[config.mk]
export PLATFORM = ihp-sg13g2
export DESIGN_NAME = mem_arbiter
export DESIGN_NICKNAME = d
export VERILOG_FILES = /design/src/rtl/core_pkg.sv /design/src/rtl/starve_counter.sv /design/src/rtl/mem_arbiter.sv
export SDC_FILE = /design/constraint.sdc
export NUM_CORES = 1
export LEC_CHECK = 0
export BUFFER_PORTS_ARGS = -buffer_cell sg13g2_buf_1
export CAP_MARGIN = 25
export CORE_MARGIN = 30
export CORE_UTILIZATION = 28
export CTS_CLUSTER_SIZE = 8
export DETAILED_ROUTE_END_ITERATION = 8
export PLACE_DENSITY = 0.88
export SKIP_LAST_GASP = 1
export SLEW_MARGIN = 30
export SYNTH_ARGS = -nofsm -noshare
export SYNTH_HDL_FRONTEND = slang
export SYNTH_SLANG_ARGS = --single-unit
export TNS_END_PERCENT = 100
[constraint.sdc]
create_clock -name clk -period 1.2 [get_ports clk]
set_input_delay 0 -clock clk [delete_from_list [all_inputs] [get_ports clk]]
set_output_delay 0 -clock clk [all_outputs]
set_load 0.005 [all_outputs]
[src/rtl/core_pkg.sv]
// Shared definitions for the memory-side blocks: read-response owner
// encoding and the word-address width.
package core_pkg;

    localparam int WORD_ADDR_W = 30;

    typedef enum logic [1:0] {
        OWN_NONE = 2'd0,
        OWN_I    = 2'd1,
        OWN_D    = 2'd2
    } owner_e;

endpackage

[src/rtl/starve_counter.sv]
// Saturating counter of consecutive denied fetch cycles. Clear wins over
// increment; at_limit_o flags that the count has reached LIMIT.
module starve_counter #(
    parameter int LIMIT = 4,
    parameter int CNT_W = 3
) (
    input  logic clk,
    input  logic resetb,
    input  logic clr_i,
    input  logic inc_i,
    output logic at_limit_o
);

    localparam logic [CNT_W-1:0] LIMIT_C = CNT_W'(LIMIT);

    logic [CNT_W-1:0] cnt_q;
    logic [CNT_W-1:0] cnt_d;

    assign at_limit_o = (cnt_q == LIMIT_C);

    // Next count: clear on a fetch grant, otherwise count up until saturated.
    always_comb begin
        cnt_d = cnt_q;
        if (clr_i) begin
            cnt_d = '0;
        end else if (inc_i && !at_limit_o) begin
            cnt_d = cnt_q + 1'b1;
        end
    end

    // Count register.
    always_ff @(posedge clk or negedge resetb) begin
        if (!resetb) begin
            cnt_q <= '0;
        end else begin
            cnt_q <= cnt_d;
        end
    end

endmodule

[src/rtl/mem_arbiter.sv]
// Two-master arbiter for the shared instruction/data memory read port.
// Data reads beat fetch reads unless fetch has been denied STARVE_LIMIT
// cycles in a row; data writes bypass arbitration onto the write port.
//
// Read-response owner register:
//   owner    | meaning
//   OWN_NONE | no read issued last cycle, no rvalid this cycle
//   OWN_I    | fetch read issued last cycle, i_rvalid this cycle
//   OWN_D    | data read issued last cycle, d_rvalid this cycle
module mem_arbiter
    import core_pkg::*;
#(
    parameter int STARVE_LIMIT = 4,
    parameter int CNT_W        = (STARVE_LIMIT > 0) ? $clog2(STARVE_LIMIT + 1) : 1
) (
    input  logic                   clk,
    input  logic                   resetb,
    input  logic                   i_req,
    input  logic [WORD_ADDR_W-1:0] i_addr,
    output logic                   i_gnt,
    output logic                   i_rvalid,
    output logic [31:0]            i_rdata,
    input  logic                   d_req,
    input  logic                   d_we,
    input  logic [WORD_ADDR_W-1:0] d_addr,
    input  logic [31:0]            d_wdata,
    input  logic [3:0]             d_wbyte,
    output logic                   d_gnt,
    output logic                   d_rvalid,
    output logic [31:0]            d_rdata,
    output logic                   mem_read_ready,
    output logic [WORD_ADDR_W-1:0] mem_read_address,
    output logic                   mem_write_ready,
    output logic [WORD_ADDR_W-1:0] mem_write_address,
    output logic [31:0]            mem_write_data,
    output logic [3:0]             mem_write_byte,
    input  logic [31:0]            mem_read_data
);

    owner_e owner_q;
    owner_e owner_d;
    logic   at_limit;
    logic   force_i;
    logic   d_rd_req;
    logic   d_rd_gnt;

    assign d_rd_req = d_req && !d_we;
    assign force_i  = (STARVE_LIMIT != 0) && at_limit;

    // Grants, memory port drive and next owner. Every enable is qualified
    // by resetb so nothing is issued while reset is asserted.
    always_comb begin
        i_gnt            = 1'b0;
        d_gnt            = 1'b0;
        d_rd_gnt         = 1'b0;
        mem_read_ready   = 1'b0;
        mem_read_address = i_addr;
        owner_d          = OWN_NONE;

        if (resetb) begin
            i_gnt    = i_req && (!d_rd_req || force_i);
            d_rd_gnt = d_rd_req && !(i_req && force_i);
            d_gnt    = (d_req && d_we) || d_rd_gnt;
        end

        if (d_rd_gnt) begin
            mem_read_ready   = 1'b1;
            mem_read_address = d_addr;
            owner_d          = OWN_D;
        end else if (i_gnt) begin
            mem_read_ready   = 1'b1;
            owner_d          = OWN_I;
        end
    end

    assign mem_write_ready   = resetb && d_req && d_we;
    assign mem_write_address = d_addr;
    assign mem_write_data    = d_wdata;
    assign mem_write_byte    = d_wbyte;

    // Owner register steers the one-cycle-later read response.
    always_ff @(posedge clk or negedge resetb) begin
        if (!resetb) begin
            owner_q <= OWN_NONE;
        end else begin
            owner_q <= owner_d;
        end
    end

    assign i_rvalid = (owner_q == OWN_I);
    assign d_rvalid = (owner_q == OWN_D);
    assign i_rdata  = mem_read_data;
    assign d_rdata  = mem_read_data;

    starve_counter #(
        .LIMIT (STARVE_LIMIT),
        .CNT_W (CNT_W)
    ) u_starve (
        .clk        (clk),
        .resetb     (resetb),
        .clr_i      (i_gnt),
        .inc_i      (i_req && !i_gnt),
        .at_limit_o (at_limit)
    );

endmodule
==> results of run 1 <==
-- final cells by class --
| cell class | count | area, um2 | share of cell area, % |
|---|---|---|---|
| Timing Repair Buffer | 138 | 1020 | 47.5 |
| Multi-Input combinational cell | 58 | 827 | 38.4 |
| Sequential cell | 5 | 249 | 11.6 |
| Clock buffer | 3 | 43.5 | 2.02 |
| Clock inverter | 1 | 5.44 | 0.253 |
| Inverter | 1 | 5.44 | 0.253 |
-- per-layer routing --
layer / vias up / GRT usage, % / share of wire [%] / wire (um)
Metal3: 15 / 8.82 / 49 / 4020
Metal1: 526 / - / - / -
Metal4: 0 / 0.146 / 0.42 / 34
Metal5: - / 0 / 0 / 0
Metal2: 532 / 10.7 / 50 / 4090
-- kinds of logic after synthesis --
family / after synthesis / share of synthesized area, %
flops: 5 / 11.7
compound gates: 6 / 2.86
buf+inv: 134 / 48.7
simple gates: 21 / 9.63
mux: 31 / 27.1
-- cell usage after synthesis --
master	n
buf_1	130
mux2_1	29
nor2b_1	7
dfrbpq_1	5
o21ai_1	4
buf_8	3
nand2_1	3
nand2b_1	3
mux2_2	2
or2_1	2
a21oi_1	1
a21oi_2	1
and3_1	1
and4_1	1
inv_1	1
nand3_1	1
nand3b_1	1
nor2b_2	1
nor3_1	1
-- worst max-delay path by stage --
stage                                 endpoint                          start
after floorplan            mem_read_address[0]  u_starve.cnt_q[0]$_DFFE_PN0P_
after global placement    mem_read_address[29]  u_starve.cnt_q[0]$_DFFE_PN0P_
after detailed placement   mem_read_address[5]  u_starve.cnt_q[0]$_DFFE_PN0P_
after CTS                  mem_read_address[8]  u_starve.cnt_q[0]$_DFFE_PN0P_
after global routing       mem_read_address[8]  u_starve.cnt_q[2]$_DFFE_PN0P_
final                      mem_read_address[8]  u_starve.cnt_q[2]$_DFFE_PN0P_
-- worst max-delay path: cells and delay by family, from the launching register on --
family                 cells  cell delay (ps)
AOI/OAI and AO/OA          1              150
buffers and inverters      3              300
DFF                        1              200
muxes                      1              160
and+or+nand+nor            1               90
-- flip-flops by register name, indices dropped and copies added (netlist names) --
signal / cells
u_starve.cnt_q: 3
owner_q: 2
-- per-stage QoR --
| step | utilization [%] | hold WS, ps | instance area [um2] |
|---|---|---|---|
| final | 30.1 | 0.00420 | 2150 |
| after floorplan | - | 53.5 | 2090 |
| after CTS | 30.0 | 0.0202 | 2140 |
| after global routing | 30.1 | 0.0513 | 2150 |
| after global placement | 29.2 | 0.0202 | 2090 |
| after detailed placement | 29.2 | 0.0202 | 2090 |
-- power by group through the flow --
stage	registers [uW]	clock network (uW)	logic, uW
2_1_floorplan	308	0	256
3_3_place_gp	312	0	303
3_5_place_dp	317	0	315
4_1_cts	316	141	318
5_1_grt	327	154	346
6_report	321	139	310
-- repair_timing --
action,4_1_cts,5_1_grt
hold endpoints to repair,0,0
setup buffers,0,1
setup endpoints to repair,9,21
resized for setup,2,2
pin swaps,0,1
==> impl_metrics.yaml, run 1 <==
run_status:
  status: "finished, final reports clean"
timing:
  setup_violations: 0
  relSlewSlack_pct: 93.3
  worst_pin_slew_ps: 167
  post-route-period-util_pct: 88.5
  post-route-min-period_ps: 1060
  hold_viol_final: 0
  skew_ps: 3.58
  rsz0062_at_grt: "false"
  drv_fanout: 0
  fin_ws_ps: 138
  setup_tns_ps: 0
  max_freq_mhz: 942
  final-max-slew-violation-count: 0
critical_path:
  r2r_slack_ps: 450
  cp.required_ps: 1200
  reg2reg_depth: 3
  path_max_fanout: 8
  r2r_start: "u_starve.cnt_q[2]$_DFFE_PN0P_"
  crit_top_cell: "buf_1"
  cp-end-kind: "primary output"
  critPathMaxStageDelay_ps: 200
  cp_cell_sequence: "nor2b_1 -> a21oi_2 -> buf_8 -> buf_1 -> mux2_1 -> buf_1"
  r2r_end: "owner_q[1]$_DFF_PN0_"
  worstSetupPathType: "flip-flop to primary output"
  worstPathArrival_ps: 1060
  startpoint_type: "flip-flop"
  worst_path_max_delay_cell: "dfrbpq_1"
placed_design:
  hpwl_mm: 7.66
  placed_cells: 201
  place_congestion: 0.617
  place_ws_ps: 155
  numPortBuffers: 130
logic_synthesis:
  synth-seq-cells: 5
  synth_cells: 197
  synth_area_leaders: "buf_1 45%, mux2_1 25%, dfrbpq_1 12%"
  yosysTopAreaCell: "buf_1"
  synth_area_um2: 2090
  ys_types: 19
  yosys_warnings: 1
  yosysSeqAreaShare_pct: 11.7
  synth_top_area_share_pct: 45.1
  syn_nets: 330
  avgSynthCellArea_um2: 10.6
finish:
  nNetsFinal: 340
  most-common-layout-cells: "135 x buf_1, 29 x mux2_1, 7 x nor2b_1, 4 x o21ai_1"
  fin_cells: 206
  area.growth.synth_to_final_pct: 2.86
  nFillCells: 517
  drive_gt1_share_pct: 5.83
  mostFrequentLayoutCell: "buf_1"
  antennaDiodeCount: 0
hold_path:
  holdPathEnd: "mem_write_byte[1]"
  min_path_type: "input port to primary output"
  holdCritStartpoint: "d_wbyte[1]"
  min_path_cells: 0
clocking:
  cts_root_buf: "buf_4"
  cts_hold_buffers: 0
  cts_tree: "done"
  clkSinkCount: 5
  cts.path.max_buffers: 2
  clk_pin_slew_worst_paths_ps: 30
  insertion_delay_ps: 160
  h-tree-depth: 1
  numCtsBuffers: 3
global_route:
  grt_max_degree: 9
  grt.overflow.total: 0
  grt_use_total_pct: 4.88
  first_global_vias: 1192
  grt_pass1_wl_mm: 10.9
  antenna_found_initial: 0
routing:
  routed_wl_mm: 8.14
  wl_per_cell_um: 39.5
  antenna_left: 0
  drt_iter0_markers: 34
  vias: 1073
  dr.pass1.iters: 4
  drcViolationCount: 0
  avgViaCountPerCell: 5.21
power:
  internal_power_uw: 553
  ir_drop_mv: 2.97
  swShare_pct: 28.1
  powerDensity_nw_per_um2: 357
  power_frac_comb_pct: 40.3
  clkPwrFrac_pct: 18.0
  p_total_uw: 769
  p_seq_share_pct: 41.7
  power.switching_uw: 216
  leakage_uw: 0.316
floorplan:
  core_area_um2: 7150
  die_w_um: 146
  die_area_um2: 21400
  fp.dieH_um: 146
  io_pins: 299
  placement_rows: 22
  num_tap_cells: 0
  start_util_pct: 29.3
flow_run:
  cap_violations: 0
No activity file was read; power rests on OpenSTA's default activity.
==> inputs of run 2 (changes only) <==
--- a/config.mk
+++ b/config.mk
@@ -11,7 +11,10 @@
 export CORE_UTILIZATION = 28
 export CTS_CLUSTER_SIZE = 8
 export DETAILED_ROUTE_END_ITERATION = 8
+export GPL_TIMING_DRIVEN = 0
+export HOLD_SLACK_MARGIN = 0.03
 export PLACE_DENSITY = 0.88
+export REMOVE_ABC_BUFFERS = 1
 export SKIP_LAST_GASP = 1
 export SLEW_MARGIN = 30
 export SYNTH_ARGS = -nofsm -noshare
==> run 2 against run 1 <==
Die area unchanged; utilization rose by 16 points; critical endpoint is now mem_read_address[22]; maximum frequency down 4.6%; power increased by 34%; cell count rose by 37%; first-iteration DRC count grew to 6.2 times the previous value; non-clock buffer count increased by 69; sequential power hardly changed; wire length rose to 2.8 times the previous value.
==> impl_metrics.yaml, run 2 (same netlist as run 1, synthesis figures left out) <==
power:
  p_total_uw: 1030
  powerDensity_nw_per_um2: 311
  leakage_uw: 0.271
  ir_drop_mv: 1.96
routing:
  dr_wl_metal4_mm: 2.57
  avgViaCountPerCell: 6.60
  drt_iter0_markers: 211
  drcViolationCount: 0
  vias: 1867
  antenna_left: 0
  wl_metal2_mm: 8.78
  routed_wl_mm: 23.1
  dr.pass1.iters: 4
  wl_per_cell_um: 81.8
  wl_metal3_mm: 10.9
finish:
  mostFrequentLayoutCell: "buf_1"
  area.growth.synth_to_final_pct: 58.8
  most-common-layout-cells: "134 x buf_1, 68 x dlygate4sd3_1, 29 x mux2_1, 7 x nor2b_1"
  reg.largest.list: "u_starve.cnt_q: 3 flops, owner_q: 2 flops"
  post-route-util_pct: 46.5
  drive_gt1_share_pct: 5.09
  top_register: "u_starve.cnt_q"
  design_area_um2: 3320
  nFillCells: 426
  largest_reg_flops: 3
  nNetsFinal: 409
critical_path:
  critPathBufInv: 3
  worstSetupPathType: "flip-flop to primary output"
  startpoint_type: "flip-flop"
  r2r_start: "u_starve.cnt_q[2]$_DFFE_PN0P_"
  cp-end-kind: "primary output"
  worstPathArrival_ps: 1110
  path_max_fanout: 8
  critPathMaxStageDelay_ps: 200
  cp.required_ps: 1200
  crit_start: "u_starve.cnt_q[2]$_DFFE_PN0P_"
  r2r_slack_ps: 500
  cp_cell_sequence: "nor2b_1 -> a21oi_2 -> buf_8 -> buf_4 -> mux2_1 -> buf_1"
  worst_path_max_delay_cell: "dfrbpq_1"
  critPathTopFamily: "buffers and inverters"
floorplan:
  core_area_um2: 7150
  fp.dieH_um: 146
  die_area_um2: 21400
  start_util_pct: 29.3
  placement_rows: 22
  num_tap_cells: 0
  io_pins: 299
  die_w_um: 146
global_route:
  grt_pass1_wl_mm: 28.0
  grt.overflow.total: 0
  antenna_found_initial: 4
  grt_use_total_pct: 14.1
  grt_max_degree: 9
  first_global_vias: 1776
hold_path:
  min_path_type: "input port to asynchronous set/reset pin"
clocking:
  cts_tree: "done"
  h-tree-depth: 1
  clk_pin_slew_worst_paths_ps: 30
  cts_root_buf: "buf_4"
  clkSinkCount: 5
  cts.path.max_buffers: 2
  numCtsBuffers: 3
  insertion_delay_ps: 160
placed_design:
  dpl-instance-area_um2: 2070
  numPortBuffers: 130
  place_congestion: 0.680
  hpwl_mm: 16.9
timing:
  hold_viol_final: 0
  relSlewSlack_pct: 90.8
  skew_ps: 0.894
  setup_violations: 0
  final-max-slew-violation-count: 0
  post-route-min-period_ps: 1110
  max_freq_mhz: 898
  setup_tns_ps: 0
  post-route-period-util_pct: 92.8
  drv_fanout: 0
  worst_pin_slew_ps: 231
  rsz0062_at_grt: "false"
run_status:
  status: "finished, final reports clean"
flow_run:
  cap_violations: 0
[run 2: through the flow]
stage / worst slack, ps / cells / hold slack, ps
2_1_floorplan: 108 / 64 / 0
3_3_place_gp: -226 / 194 / 0.150
3_5_place_dp: -276 / 201 / 0.150
4_1_cts: 5.02 / 274 / 38.9
5_1_grt: 2.22 / 281 / 41.1
6_report: 86.4 / 283 / 40.7
[run 2: layout make-up]
cell class	count	area (um2)	share of cell area, %
flip-flops and latches	5	249	7.48
inverters	1	5.44	0.164
clock inverters	1	5.44	0.164
repair buffers	207	2150	64.7
diodes	8	43.5	1.31
clock buffers	3	43.5	1.31
multi-input cells	58	827	24.9
[run 2: final timing paths]
path	cells after the start	to
hold / removal	1	u_starve.cnt_q[0]$_DFFE_PN0P_
setup / recovery	6	mem_read_address[22]
min in group clk	3	owner_q[0]$_DFF_PN0_
hold reg to reg	2	u_starve.cnt_q[2]$_DFFE_PN0P_
max in group asynchronous	2	owner_q[1]$_DFF_PN0_
setup reg to reg	3	owner_q[1]$_DFF_PN0_
[run 2: per-layer routing]
metal	up-vias	part of all wire, %	global-route usage [%]
Metal5	-	3.9	1.91
Metal4	43	11	4.07
Metal2	968	38	28.2
Metal1	670	-	-
Metal3	186	47	22.8
[run 2: timing repair]
| action | CTS | global route |
|---|---|---|
| gates resized for setup | 4 | 6 |
| gates cloned | 0 | 0 |
| setup buffers | 2 | 1 |
| pin swaps | 1 | 1 |
| hold endpoints to repair | 100 | 0 |
| endpoints found under the setup margin | 24 | 23 |
| hold buffers | 68 | 0 |
[run 2: worst register-to-register path: cells and delay by family (launching register included)]
| kind | cells | stage delay (ps) |
|---|---|---|
| buffers and inverters | 1 | 120 |
| flip-flops | 1 | 210 |
| AO/OA/AOI/OAI | 1 | 120 |
| AND/OR/NAND/NOR | 1 | 140 |
[run 2: report_power, final]
group,switching (uW),internal (uW)
clock,43.9,93.4
sequential,36.7,285
combinational,276,297
==> inputs of run 3 (changes only) <==
==> constraint.sdc (replaced) <==
create_clock -name clk -period 1.2 [get_ports clk]
set_input_delay 0 -clock clk [delete_from_list [all_inputs] [get_ports clk]]
set_output_delay 0 -clock clk [all_outputs]
set_load 0.05 [all_outputs]
==> run 3 against run 2 <==
Register-to-register slack hardly changed; hold slack got worse by 33 ps; maximum frequency shrank 3.3%; setup slack worse by 38 ps; clock-buffer cell count did not move; sequential share of layout area down 0.21 points; via count fell by 1.0%; final area increased by 2.9%; clock skew about the same; cell count fell by 1.4%; largest power group unchanged.
==> impl_metrics.yaml, run 3 (same netlist as run 1, synthesis figures left out) <==
floorplan:
  die_w_um: 146
  start_util_pct: 29.3
  core_area_um2: 7150
  placement_rows: 22
  die_area_um2: 21400
  num_tap_cells: 0
  io_pins: 299
  fp.dieH_um: 146
global_route:
  grt_max_degree: 9
  grt_use_total_pct: 14.1
  antenna_found_initial: 4
  first_global_vias: 1771
  grt_pass1_wl_mm: 27.9
  grt.overflow.total: 0
timing:
  rsz0062_at_grt: "true"
  relSlewSlack_pct: 77.0
  skew_ps: 0.539
  hold_viol_final: 0
  post-route-min-period_ps: 1150
  final-max-slew-violation-count: 0
  max_freq_mhz: 869
  setup_violations: 0
  worst_pin_slew_ps: 578
  drv_fanout: 0
  post-route-period-util_pct: 95.9
critical_path:
  path_max_fanout: 4
  r2r_end: "owner_q[1]$_DFF_PN0_"
  startpoint_type: "flip-flop"
  reg2reg_depth: 3
  r2r_slack_ps: 510
  cp.required_ps: 1200
  r2r_start: "u_starve.cnt_q[2]$_DFFE_PN0P_"
  worstPathArrival_ps: 1150
  cp-end-kind: "primary output"
  worstSetupPathType: "flip-flop to primary output"
placed_design:
  placed_cells: 201
  place_congestion: 0.680
  hpwl_mm: 16.9
  numPortBuffers: 130
routing:
  routed_wl_mm: 23.5
  vias: 1848
  avgViaCountPerCell: 6.62
  drt_iter0_markers: 292
  drcViolationCount: 0
  antenna_left: 0
  wl_per_cell_um: 84.2
  dr.pass1.iters: 4
power:
  ir_drop_mv: 5.48
  clkPwrFrac_pct: 8.9
  leakage_uw: 0.270
  power_frac_comb_pct: 70.1
  p_seq_share_pct: 21.0
  swShare_pct: 54.2
  internal_power_uw: 703
  power.switching_uw: 833
  powerDensity_nw_per_um2: 449
flow_run:
  cap_violations: 0
finish:
  top_register: "u_starve.cnt_q"
  area.growth.synth_to_final_pct: 63.5
  mostFrequentLayoutCell: "buf_1"
  post-route-util_pct: 47.9
  most-common-layout-cells: "110 x buf_1, 68 x dlygate4sd3_1, 29 x mux2_1, 18 x buf_4, 13 x buf_2"
  drive_gt1_share_pct: 13.8
  nFillCells: 414
  fin_cells: 279
  nNetsFinal: 409
  reg.largest.list: "u_starve.cnt_q: 3 flops, owner_q: 2 flops"
  largest_reg_flops: 3
hold_path:
  min_path_type: "input port to primary output"
  min_path_cells: 0
  holdPathEnd: "d_rdata[28]"
  holdCritStartpoint: "mem_read_data[28]"
run_status:
  status: "finished, final reports clean"
clocking:
  insertion_delay_ps: 160
  cts_root_buf: "buf_4"
  cts_tree: "done"
  numCtsBuffers: 3
  clk_pin_slew_worst_paths_ps: 30
  cts.path.max_buffers: 2
  clkSinkCount: 5
  h-tree-depth: 1
## run 3: cell count changes in the layout (fill, tap and decap cells not counted)
cell,delta
buf_4,+14
buf_1,-24
buf_2,+10
antennanp,-4
## run 3: repair_timing
action,4_1_cts,5_1_grt
setup buffers,3,0
endpoints found under the hold margin,97,0
endpoints found under the setup margin,29,24
pin swaps,1,1
hold buffers,68,0
resized for setup,25,23
## run 3: layout make-up
cell class              count  area [um2]  share of cell area [%]
repair buffers            207        2270                    66.3
multi-input cells          58         827                    24.2
flip-flops and latches      5         249                    7.27
clock buffers               3        43.5                    1.27
diodes                      4        21.8                   0.637
clock inverters             1        5.44                   0.159
inverters                   1        5.44                   0.159
## run 3: per-layer routing
metal | global-route usage [%] | share of wire (%) | routed length (um) | vias up
Metal1 | - | - | - | 667
Metal4 | 4.20 | 12 | 2920 | 28
Metal2 | 28.1 | 37 | 8680 | 951
Metal5 | 1.63 | 3.4 | 790 | -
Metal3 | 23.1 | 47 | 11100 | 202
## run 3: power groups by stage
stage	Sequential (uW)	Combinational [uW]	Clock, uW
floorplan	308	288	0
global placement	315	517	0
detailed placement	318	527	0
CTS	321	1020	140
global route	325	1100	149
finish	322	1080	137
## run 3: how the worst max path moves through the flow
stage	startpoint	to	slack, ps	cells past startpoint
2_1_floorplan	u_starve.cnt_q[0]$_DFFE_PN0P_	mem_read_address[0]	10	3
3_3_place_gp	resetb	mem_read_address[29]	-330	5
3_5_place_dp	resetb	mem_read_address[3]	-380	9
4_1_cts	u_starve.cnt_q[2]$_DFFE_PN0P_	mem_read_address[29]	7	5
5_1_grt	u_starve.cnt_q[2]$_DFFE_PN0P_	mem_read_address[7]	-20	6
6_report	u_starve.cnt_q[2]$_DFFE_PN0P_	mem_read_address[7]	50	6
## run 3: per-stage QoR
step | cell area, um2 | hold WS (ps) | total power (uW) | worst slack [ps] | TNS (ps)
3_3_place_gp | 2020 | 1.23 | 832 | -330 | -9410
3_5_place_dp | 2070 | 1.23 | 845 | -380 | -5510
2_1_floorplan | 1080 | 0 | 596 | 11.6 | 0
6_report | 3420 | 7.35 | 1540 | 48.8 | 0
5_1_grt | 3420 | 34.2 | 1570 | -22.4 | -56.4
4_1_cts | 3310 | 36.4 | 1480 | 7.31 | 0
## run 3: worst max-delay path, stage by stage (launching register included)
cell and delay, ps:
dfrbpq_1 210, nor2b_1 130, a21oi_2 120, buf_1 90, buf_1 70, mux2_1 140
buf_1 230
